==> config.mk <==
export PLATFORM = ihp-sg13g2
export DESIGN_NAME = viterbi_traceback
export DESIGN_NICKNAME = d
export VERILOG_FILES = /design/src/rtl/viterbi_traceback.sv
export SDC_FILE = /design/constraint.sdc
export NUM_CORES = 1
export LEC_CHECK = 0
export BUFFER_PORTS_ARGS = -buffer_cell sg13g2_buf_2
export CAP_MARGIN = 25
export CORE_UTILIZATION = 25
export CTS_BUF_LIST = sg13g2_buf_2 sg13g2_buf_4 sg13g2_buf_8
export CTS_CLUSTER_DIAMETER = 80
export DETAILED_ROUTE_END_ITERATION = 10
export GPL_TIMING_DRIVEN = 0
export PLACE_DENSITY = 0.44
export RECOVER_POWER = 25
export SYNTH_ARGS = -nofsm -noshare
export SYNTH_HDL_FRONTEND = slang
export SYNTH_SLANG_ARGS = --single-unit
==> constraint.sdc <==
create_clock -name CLOCK -period 1.1 [get_ports CLOCK]
set_clock_uncertainty 0.1 [all_clocks]
set_input_delay 0.11 -clock CLOCK [delete_from_list [all_inputs] [get_ports CLOCK]]
set_output_delay 0.11 -clock CLOCK [all_outputs]
set_load 0.05 [all_outputs]
==> src/rtl/viterbi_traceback.sv <==
// Viterbi traceback unit: walks the survivor RAM backwards one page per step,
// drops the convergence steps and streams the remaining decoded bits oldest-first.
module viterbi_traceback #(
    parameter int WD_STATE      = 8,
    parameter int WD_DEPTH      = 6,
    parameter int WD_RAM_DATA   = 8,
    parameter int WD_TB_ADDRESS = 5,
    parameter int TB_LEN        = 48,
    parameter int TB_SKIP       = 32,
    parameter int RD_LAT        = 2
) (
    input  logic                     CLOCK,
    input  logic                     Reset,
    input  logic                     Start,
    input  logic [WD_DEPTH-1:0]      StartPage,
    input  logic [WD_STATE-1:0]      StartState,
    output logic                     Busy,
    output logic                     Read_Req,
    output logic [WD_DEPTH-1:0]      TBPage,
    output logic [WD_TB_ADDRESS-1:0] AddressTB,
    input  logic [WD_RAM_DATA-1:0]   DataTB,
    output logic                     Out_Valid,
    output logic                     Out_Bit,
    input  logic                     Out_Ready,
    output logic                     Done
);

    localparam int WD_SEL = WD_STATE - WD_TB_ADDRESS;
    localparam int N_OUT  = TB_LEN - TB_SKIP;
    localparam int WD_K   = $clog2(TB_LEN + 1);
    localparam int WD_IDX = (N_OUT > 1) ? $clog2(N_OUT) : 1;
    localparam int WD_LAT = (RD_LAT > 1) ? $clog2(RD_LAT + 1) : 1;

    typedef enum logic [1:0] {
        S_IDLE,
        S_ISSUE,
        S_WAIT,
        S_EMIT
    } fsm_t;

    fsm_t                  fsm_q, fsm_d;
    logic [WD_DEPTH-1:0]   page_q, page_d;
    logic [WD_STATE-1:0]   tstate_q, tstate_d;
    logic [WD_K-1:0]       k_q, k_d;
    logic [WD_LAT-1:0]     lat_q, lat_d;
    logic [WD_IDX-1:0]     idx_q, idx_d;
    logic [N_OUT-1:0]      bits_q, bits_d;
    logic [N_OUT-1:0]      slot_we;

    logic                  last_wait;
    logic                  surv;
    logic                  handshake;
    logic                  run_done;
    logic                  addr_en;

    assign last_wait = (fsm_q == S_WAIT) && (lat_q == WD_LAT'(RD_LAT - 1));
    assign surv      = DataTB[tstate_q[WD_SEL-1:0]];
    assign handshake = (fsm_q == S_EMIT) && Out_Ready;
    assign run_done  = handshake && (idx_q == '0);
    assign addr_en   = (fsm_q == S_ISSUE) || (fsm_q == S_WAIT);

    // Step k lands in slot k-TB_SKIP, so the highest slot holds the oldest bit.
    genvar gi;
    generate
        for (gi = 0; gi < N_OUT; gi++) begin : g_slot
            assign slot_we[gi] = last_wait && (k_q == WD_K'(TB_SKIP + gi));
            assign bits_d[gi]  = slot_we[gi] ? tstate_q[WD_STATE-1] : bits_q[gi];
        end
    endgenerate

    always_ff @(posedge CLOCK) begin
        if (Reset) begin
            fsm_q    <= S_IDLE;
            page_q   <= '0;
            tstate_q <= '0;
            k_q      <= '0;
            lat_q    <= '0;
            idx_q    <= '0;
            bits_q   <= '0;
        end else begin
            fsm_q    <= fsm_d;
            page_q   <= page_d;
            tstate_q <= tstate_d;
            k_q      <= k_d;
            lat_q    <= lat_d;
            idx_q    <= idx_d;
            bits_q   <= bits_d;
        end
    end

    always_comb begin
        fsm_d    = fsm_q;
        page_d   = page_q;
        tstate_d = tstate_q;
        k_d      = k_q;
        lat_d    = lat_q;
        idx_d    = idx_q;
        unique case (fsm_q)
            S_IDLE: begin
                if (Start) begin
                    page_d   = StartPage;
                    tstate_d = StartState;
                    k_d      = '0;
                    fsm_d    = S_ISSUE;
                end
            end
            S_ISSUE: begin
                lat_d = '0;
                fsm_d = S_WAIT;
            end
            S_WAIT: begin
                if (last_wait) begin
                    // Page wraps naturally through the modular subtraction.
                    tstate_d = {tstate_q[WD_STATE-2:0], surv};
                    page_d   = page_q - 1'b1;
                    k_d      = k_q + 1'b1;
                    if (k_q == WD_K'(TB_LEN - 1)) begin
                        idx_d = WD_IDX'(N_OUT - 1);
                        fsm_d = S_EMIT;
                    end else begin
                        fsm_d = S_ISSUE;
                    end
                end else begin
                    lat_d = lat_q + 1'b1;
                end
            end
            S_EMIT: begin
                if (handshake) begin
                    if (idx_q == '0) begin
                        fsm_d = S_IDLE;
                    end else begin
                        idx_d = idx_q - 1'b1;
                    end
                end
            end
            default: fsm_d = S_IDLE;
        endcase
    end

    assign Busy      = (fsm_q != S_IDLE) && !run_done;
    assign Read_Req  = (fsm_q == S_ISSUE);
    assign TBPage    = addr_en ? page_q : '0;
    assign AddressTB = addr_en ? tstate_q[WD_STATE-1:WD_SEL] : '0;
    assign Out_Valid = (fsm_q == S_EMIT);
    assign Out_Bit   = (fsm_q == S_EMIT) ? bits_q[idx_q] : 1'b0;
    assign Done      = run_done;

endmodule

==> results of run 1 <==
[worst max-delay path by stage]
stage | cells past startpoint | start | to | slack (ns)
2_1_floorplan | 5 | fsm_q[1]$_SDFFE_PP0P_ | Busy | -0.03
6_report | 7 | lat_q[1]$_SDFFE_PP0P_ | k_q[2]$_SDFFE_PP0P_ | -0.16
3_5_place_dp | 8 | fsm_q[1]$_SDFFE_PP0P_ | page_q[3]$_SDFFE_PP0P_ | -0.47
4_1_cts | 8 | fsm_q[1]$_SDFFE_PP0P_ | TBPage[5] | -0.18
5_1_grt | 8 | fsm_q[1]$_SDFFE_PP0P_ | TBPage[5] | -0.25
3_3_place_gp | 4 | Reset | fsm_q[0]$_SDFFE_PP0P_ | -0.23
[per-layer routing]
metal	vias to the layer above	part of all wire, %
Metal5	-	0.24
Metal4	5	1.9
Metal3	48	46
Metal2	1179	52
Metal1	1386	-
[what timing repair did]
action	4_1_cts	5_1_grt
setup buffers	43	13
endpoints found under the hold margin	0	0
endpoints found under the setup margin	59	60
gates resized for setup	135	35
pin swaps	38	25
[critical path, stage by stage (launching register included)]
cell and delay [ns]:
dfrbpq_2 0.24, nand3b_1 0.17, buf_1 0.11, a21o_2 0.19
buf_8 0.10, buf_16 0.08, o21ai_1 0.09, a21oi_1 0.07
[layout by cell type, fill, tap and decap left out, types with 6 or more instances in the layout]
cell / n
nand3b_1: 6
nand2_2: 16
nand3_1: 8
and2_2: 10
buf_2: 38
dfrbpq_1: 39
a21oi_2: 9
nor3_1: 7
nor4_2: 7
buf_1: 36
nor2b_1: 13
tiehi: 44
o21ai_1: 21
buf_16: 6
a21oi_1: 10
nand2_1: 7
nor2_2: 20
inv_1: 22
mux2_1: 28
buf_8: 47
nor3_2: 12
a21o_1: 7
nor2_1: 19
[kinds of logic after synthesis]
| kind of cell | after synthesis | share of synthesized area, % |
|---|---|---|
| mux | 33 | 14.0 |
| other cells | 1 | 0.146 |
| flops | 44 | 43.3 |
| compound gates | 53 | 10.8 |
| simple gates | 142 | 25.8 |
| buf+inv | 40 | 6.01 |
[through the flow]
stage	area, um2	cells	hold slack, ns
after global placement	5710	396	0.198
after CTS	7210	464	0.0433
final	7490	469	0.0599
after global routing	7490	469	0.0562
after detailed placement	5820	412	0.207
after floorplan	5340	356	0.160
[flip-flops by register name, indices dropped and copies added, names as in the netlist]
| signal | count |
|---|---|
| bits_q | 16 |
| tstate_q | 8 |
| k_q | 6 |
| page_q | 6 |
| idx_q | 4 |
| fsm_q | 2 |
| lat_q | 2 |
[power groups by stage]
stage                     Combinational, mW  Sequential, mW  Clock [mW]
after CTS                             0.685            2.29        1.17
after floorplan                       0.314            2.29           0
final                                 0.758            2.29        1.14
after global routing                  0.812            2.30        1.24
after detailed placement              0.459            2.31           0
after global placement                0.441            2.31           0
[cell type report]
type,instances,area share [%]
flip-flops and latches,44,28.9
clock inverters,4,0.291
tie cells,44,4.26
plain buffers,15,3.00
clock buffers,12,3.20
multi-input cells,228,38.0
inverters,19,1.45
repair buffers,103,20.9
==> impl_metrics.toml, run 1 <==
[status]
status = "complete, but fails checks"
violations = "negative setup slack"

[hold_path]
min_path_type = "in -> reg"
whs_endpoint = "page_q[0]$_SDFFE_PP0P_"
worstHoldStart = "StartPage[0]"
holdPathStages = 3

[worst_setup_path]
regToRegStartpoint = "lat_q[1]$_SDFFE_PP0P_"
cp.required_ns = 1.06
r2r_end = "k_q[2]$_SDFFE_PP0P_"
critPathMaxFanout = 8
worstSetupPathType = "reg -> reg"
rrSetupSlack_ns = -0.16
r2r_cells = 7
cp_data_arrival_time_ns = 1.22
crit_path_end_kind = "flip-flop"
cp-start-kind = "flip-flop"

[sta]
finalCritPeriodShare_pct = 115
rsz0062_at_grt = "true"
worst_pin_slew_ns = 0.265
slew_violations = 0
setup_viol = 57
layout_setup_ws_ns = -0.165
relSlewSlack_pct = 89.4
period_minus_slack_ns = 1.26
fin_setup_tns_ns = -6.49
max_freq_mhz = 791
drv_fanout = 0
hold_viol_final = 0

[global_routing]
use_metal2_pct = 12.9
gr-total-overflow = 0
grt_pass1_wl_um = 18900
grtUsageTotal_pct = 5.43
antenna_found_initial = 0
grt_max_degree = 9
grt_pass1_vias = 2863
metal4_usage_pct = 0
busiest_layer = "Metal2"
use_metal3_pct = 9.22

[synth]
ys_ff_latch = 44
ys_warn_count = 1
syn-cell-area_mm2 = 0.00498
synth_cells = 313
netlist_top_cells_count = "dfrbpq_1, nor2_1, mux2_1"
synth_area_leader_cell = "dfrbpq_1"
avgSynthCellArea_um2 = 15.9
yosysMostFrequentCell = "dfrbpq_1"
synth_top_cell_area_share_pct = 43.3
synth.area.top_cells = "dfrbpq_1, mux2_1, nor2_1, mux4_1, o21ai_1"
synth_cell_types = 30
ys_seq_area_share_pct = 43.3
synth_top_flop_cell = "dfrbpq_1"

[routing]
metal4_length_um = 227
drtAntennaViolNets = 0
vias_per_cell = 5.58
wl_per_cell_um = 25.9
vias = 2618
routed_wl_um = 12100
wl_metal3_um = 5540
wl_metal2_um = 6340
drc = 0
drt_iter0_drc = 117
drt_pass1_iterations = 4

[power_and_ir_drop]
power.density_mw_per_mm2 = 560
p_leak_nw = 782
clkPwrFrac_pct = 27.2
p_sw_share_pct = 20.6
p_seq_share_pct = 54.7
total_power_mw = 4.19
peakVddDrop_mv = 6.61
p_switching_mw = 0.865
comb_power_share_pct = 18.1
p_int_mw = 3.33

[cts]
clock_latency_ns = 0.18
cts_root_buf = "buf_8"
cts.sinks = 44
hold_buffers = 0
tritoncts = "done"
cts_buffer_depth = 2
cts_made_buffers = 9
path_clk_slew_ns = 0.03
h-tree-depth = 3

[final_layout]
regArea_mm2 = 0.00216
multi_input_comb_area_mm2 = 0.00284
antennaDiodeCount = 0
final_core_util_pct = 39.1
fillers = 1211
drive_above_1_share_pct = 38.2
synthToLayoutAreaGrowth_pct = 50.3
nets = 490

[floorplan]
die_x_um = 176
start_util_pct = 26.0
ioPinCount = 42
fp-row-count = 36
dieArea_mm2 = 0.0310
tap_cells = 0
design.core.area_mm2 = 0.0191
die_y_um = 176

[run]
maxCapViolations = 0

[placed_design]
post-dp-hpwl_um = 8640
io_buffers = 40
gpl.final_weighted_congestion = 0.481
dp_slack_ns = -0.474
No activity file was read; power rests on OpenSTA's default activity.
==> run 2, diff against run 1 <==
PLACE_DENSITY = 0.43   (was 0.44)
clock period = 1.6 ns   (was 1.1 ns; I/O delays follow)
==> run 2 against run 1 <==
The flow now finishes without violations. Combinational power down 59%. Clock power down 36%. Global-route usage down 0.30 points. Via count down 7.3%. Die area unchanged. Power down 38%. Worst hold slack better by 0.065 ns. Sequential cell count unchanged. Setup slack better by 0.28 ns. Core utilization down 7.6 points. Sequential share of layout area up 6.8 points. Largest cell class unchanged. Largest power group unchanged.
==> impl_metrics.toml, run 2 (same netlist as run 1, synthesis figures left out) <==
[global_routing]
use_metal3_pct = 8.88
grtUsageTotal_pct = 5.13
grt_pass1_wl_um = 17800
use_metal2_pct = 11.9
metal4_usage_pct = 0
gr-total-overflow = 0
busiest_layer = "Metal2"
antenna_found_initial = 0
grt_max_degree = 9
grt_pass1_vias = 2651

[worst_setup_path]
crit_chain = "buf_1, buf_2, mux2_1, mux4_1, nand2_1, a21oi_1, buf_2"
cp_slowest_stage_delay_ns = 0.20
critPathMaxFanout = 8
cp.required_ns = 1.34
crit_slowest_cell = "mux4_1"
cp-start-kind = "flip-flop"
crit_path_end_kind = "output pin"
worstSetupPathType = "reg -> out"
path_common_cell = "buf_2"
cp_data_arrival_time_ns = 1.22

[placed_design]
io_buffers = 40
post-dp-hpwl_um = 8710
dp_slack_ns = -0.00233
placed_area_mm2 = 0.00577
gpl.final_weighted_congestion = 0.537

[cts]
clock_latency_ns = 0.17
tritoncts = "done"
h-tree-depth = 3
cts_root_buf = "buf_8"
path_clk_slew_ns = 0.03
cts.sinks = 44
cts_made_buffers = 9
cts_buffer_depth = 2
hold_buffers = 0

[sta]
finalCritPeriodShare_pct = 92.6
slew_violations = 0
setup_viol = 0
worst_pin_slew_ns = 0.400
hold_viol_final = 0
layout_setup_ws_ns = 0.119
drv_fanout = 0
rsz0062_at_grt = "false"
relSlewSlack_pct = 84.0
fin_setup_tns_ns = 0
period_minus_slack_ns = 1.48
max_freq_mhz = 675

[power_and_ir_drop]
peakVddDrop_mv = 3.96
p_sw_share_pct = 20.0
p_switching_mw = 0.525
clkPwrFrac_pct = 28.0
comb_power_share_pct = 12.0
total_power_mw = 2.62
power.density_mw_per_mm2 = 434
p_leak_nw = 833
p_seq_share_pct = 60.1
p_int_mw = 2.09

[final_layout]
final_cell_mix = "buf_2, dfrbpq_1, tiehi, nor2_1, mux2_1"
synthToLayoutAreaGrowth_pct = 21.0
final_common_cell = "buf_2"
drive_above_1_share_pct = 17.2
final_core_util_pct = 31.5
antennaDiodeCount = 0
multi_input_comb_area_mm2 = 0.00253
nets = 448
largest_reg_flops = 16
fillers = 1323
largestRegisters = "bits_q (16), tstate_q (8)"
regMostFlops = "bits_q"
final_area_mm2 = 0.00603
regArea_mm2 = 0.00216

[routing]
drt_iter0_drc = 64
routed_wl_um = 11300
drt_pass1_iterations = 4
drtAntennaViolNets = 0
vias_per_cell = 5.72
drc = 0
wl_per_cell_um = 26.7
vias = 2427

[floorplan]
die_x_um = 176
die_y_um = 176
design.core.area_mm2 = 0.0191
ioPinCount = 42
dieArea_mm2 = 0.0310
fp-row-count = 36
tap_cells = 0
start_util_pct = 26.0

[status]
status = "finished, final reports clean"

[hold_path]
min_path_type = "in -> reg"

[run]
maxCapViolations = 0
## run 2: cell count changes in the layout (fill, tap and decap cells not counted), moves of 15 or more
cell     previous run  this run
buf_1              36        21
nand2_1             7        22
nor2_1             19        37
nor2_2             20         2
buf_8              47        10
nand2_2            16         1
## run 2: area by class of cell
| cell class | instances | area share (%) |
|---|---|---|
| multi-input combinational | 228 | 41.9 |
| sequential | 44 | 35.7 |
| timing repair buffer | 57 | 8.69 |
| tie | 44 | 5.29 |
| clock buffer | 9 | 3.52 |
| buffer | 19 | 2.80 |
| inverter | 19 | 1.71 |
| clock inverter | 4 | 0.361 |
## run 2: final timing paths
kind,start,endpoint,slack (ns),cells after the start
max,idx_q[2]$_SDFFE_PP0P_,Out_Bit,0.12,7
min,StartPage[0],page_q[0]$_SDFFE_PP0P_,0.12,3
max reg2reg,k_q[0]$_SDFFE_PP0P_,idx_q[1]$_SDFFE_PP0P_,0.13,7
min reg2reg,bits_q[15]$_SDFFE_PP0P_,bits_q[15]$_SDFFE_PP0P_,0.22,2
## run 2: power groups by stage
stage          Clock [mW]  Sequential, mW  Combinational [mW]
2_1_floorplan           0            1.58               0.210
5_1_grt             0.808            1.58               0.347
3_5_place_dp            0            1.59               0.309
3_3_place_gp            0            1.59               0.294
6_report            0.733            1.57               0.314
4_1_cts             0.764            1.57               0.318
## run 2: timing repair
item	in CTS	in global routing
pin swaps	1	1
setup buffers	1	0
setup endpoints to repair	13	16
resized for setup	6	8
## run 2: worst max-delay path: cells and delay by family (launching register included)
family          cells  cell delay, ns
compound gates      1            0.06
flops               1            0.17
simple gates        1            0.04
buf+inv             3            0.38
mux                 2            0.39
## run 2: per-stage QoR
| stage | cells | hold WS, ns |
|---|---|---|
| 3_5_place_dp | 412 | 0.208 |
| 5_1_grt | 424 | 0.109 |
| 3_3_place_gp | 396 | 0.207 |
| 6_report | 424 | 0.125 |
| 4_1_cts | 426 | 0.111 |
| 2_1_floorplan | 356 | 0.184 |
## run 2: metal layers
| layer | part of all wire (%) | routed length (um) | vias to the layer above |
|---|---|---|---|
| Metal5 | 0 | 0 | - |
| Metal4 | 0.36 | 41 | 0 |
| Metal3 | 48 | 5410 | 14 |
| Metal2 | 52 | 5850 | 1114 |
| Metal1 | - | - | 1299 |
==> run 3, diff against run 2 <==
CELL_PAD_IN_SITES_DETAIL_PLACEMENT = 0   (was unset)
CELL_PAD_IN_SITES_GLOBAL_PLACEMENT = 1   (was unset)
PLACE_DENSITY = 0.51   (was 0.43)
==> run 3 against run 2 <==
Wire length rose by 3.2%. Cell count grew 2.1%. Die area unchanged. Largest power group unchanged. Sequential share of layout area decreased by 0.46 points. Critical endpoint is now idx_q[0]$_SDFFE_PP0P_. Combinational power grew 2%. Setup slack worse by 0.0071 ns. Via count is 0.41% lower. First-iteration DRC count shrank 9.4%. Worst hold slack lost 0.0073 ns.
==> impl_metrics.toml, run 3 (same netlist as run 1, synthesis figures left out) <==
[status]
status = "finished, final reports clean"

[cts]
clock_latency_ns = 0.18
cts.sinks = 44
cts_made_buffers = 9
hold_buffers = 0
cts_buffer_depth = 2
tritoncts = "done"
h-tree-depth = 3
path_clk_slew_ns = 0.03
cts_root_buf = "buf_8"

[worst_setup_path]
regToRegStartpoint = "fsm_q[0]$_SDFFE_PP0P_"
cp-start-kind = "flip-flop"
cp_data_arrival_time_ns = 1.44
critPathMaxFanout = 8
cp.required_ns = 1.55
cp-startpoint = "fsm_q[0]$_SDFFE_PP0P_"
crit_path_end_kind = "flip-flop"
worstSetupPathType = "reg -> reg"

[floorplan]
design.core.area_mm2 = 0.0191
die_x_um = 176
fp-row-count = 36
tap_cells = 0
start_util_pct = 26.0
dieArea_mm2 = 0.0310
ioPinCount = 42
die_y_um = 176

[routing]
drc = 0
routed_wl_um = 11700
drt_iter0_drc = 58
wl_per_cell_um = 27.0
vias_per_cell = 5.58
vias = 2417
drtAntennaViolNets = 0
drt_pass1_iterations = 4

[final_layout]
nets = 457
final_cell_mix = "dfrbpq_1, tiehi, buf_2, nor2_1, buf_1"
largestRegisters = "bits_q (16), tstate_q (8)"
antennaDiodeCount = 0
regMostFlops = "bits_q"
synthToLayoutAreaGrowth_pct = 22.6
drive_above_1_share_pct = 15.9
largest_reg_flops = 16

[sta]
rsz0062_at_grt = "false"
slew_violations = 0
fin_setup_tns_ns = 0
relSlewSlack_pct = 83.5
finalCritPeriodShare_pct = 93.0
worst_pin_slew_ns = 0.414
drv_fanout = 0
period_minus_slack_ns = 1.49
holdWs_ns = 0.118
layout_setup_ws_ns = 0.112
hold_viol_final = 0
setup_viol = 0
max_freq_mhz = 672

[global_routing]
grt_pass1_vias = 2693
grt_pass1_wl_um = 18100
gr-total-overflow = 0
grtUsageTotal_pct = 5.23
antenna_found_initial = 0
grt_max_degree = 9
use_metal3_pct = 9.27
busiest_layer = "Metal2"
use_metal2_pct = 11.9
metal4_usage_pct = 0

[hold_path]
worstHoldStart = "StartPage[0]"
min_path_type = "in -> reg"

[power_and_ir_drop]
power.density_mw_per_mm2 = 432
p_seq_share_pct = 59.6
comb_power_share_pct = 12.1
peakVddDrop_mv = 13.4
p_switching_mw = 0.539
p_leak_nw = 830
clkPwrFrac_pct = 28.3
p_int_mw = 2.10
p_sw_share_pct = 20.4

[placed_design]
gpl.final_weighted_congestion = 0.521
io_buffers = 40
post-dp-hpwl_um = 9030
dp_slack_ns = -0.00197

[run]
maxCapViolations = 0
-- run 3: cell types whose count changed in the layout (fill, tap and decap cells not counted), sizes merged --
cell,previous run,this run
buf,85,94
-- run 3: final cells by class --
cell class | count | area (um2)
inverter | 19 | 103
timing repair buffer | 66 | 613
multi-input combinational | 228 | 2500
clock inverter | 4 | 21.8
clock buffer | 9 | 212
fill | 1315 | 13000
tie | 44 | 319
sequential | 44 | 2160
buffer | 19 | 187
-- run 3: final timing paths --
path	end	slack, ns	cells after the start
min reg2reg	bits_q[15]$_SDFFE_PP0P_	0.22	2
max reg2reg	idx_q[0]$_SDFFE_PP0P_	0.11	11
max	idx_q[0]$_SDFFE_PP0P_	0.11	11
min	page_q[0]$_SDFFE_PP0P_	0.12	3
-- run 3: critical path, stage by stage, from the launching register on --
cell and delay (ns):
dfrbpq_1 0.27, buf_2 0.13, buf_1 0.16, nand3_1 0.18
buf_1 0.11, buf_1 0.06, buf_1 0.06, buf_1 0.06
buf_1 0.06, buf_1 0.06, nand3b_1 0.05, o21ai_1 0.06
-- run 3: routing by layer --
layer	routed length (um)	vias to the layer above
Metal5	0	-
Metal4	60	0
Metal3	5490	12
Metal2	6120	1090
Metal1	-	1315
-- run 3: through the flow --
| step | util, % | instances | instance area [um2] | total power [mW] |
|---|---|---|---|---|
| global placement | 29.6 | 396 | 5660 | 1.88 |
| CTS | 31.6 | 424 | 6040 | 2.67 |
| global route | 31.9 | 433 | 6110 | 2.75 |
| floorplan | - | 356 | 5290 | 1.79 |
| finish | 31.9 | 433 | 6110 | 2.64 |
| detailed placement | 30.2 | 412 | 5770 | 1.90 |
-- run 3: timing repair --
item,4_1_cts,5_1_grt
resized for setup,11,9
gates cloned,0,0
pin swaps,0,2
setup buffers,0,10
endpoints found under the setup margin,11,17
-- run 3: power by group through the flow --
stage	clock network [mW]	logic, mW	registers, mW
after floorplan	0	0.210	1.58
after global placement	0	0.297	1.59
after detailed placement	0	0.312	1.59
after CTS	0.780	0.318	1.57
after global routing	0.821	0.357	1.58
final	0.746	0.320	1.57
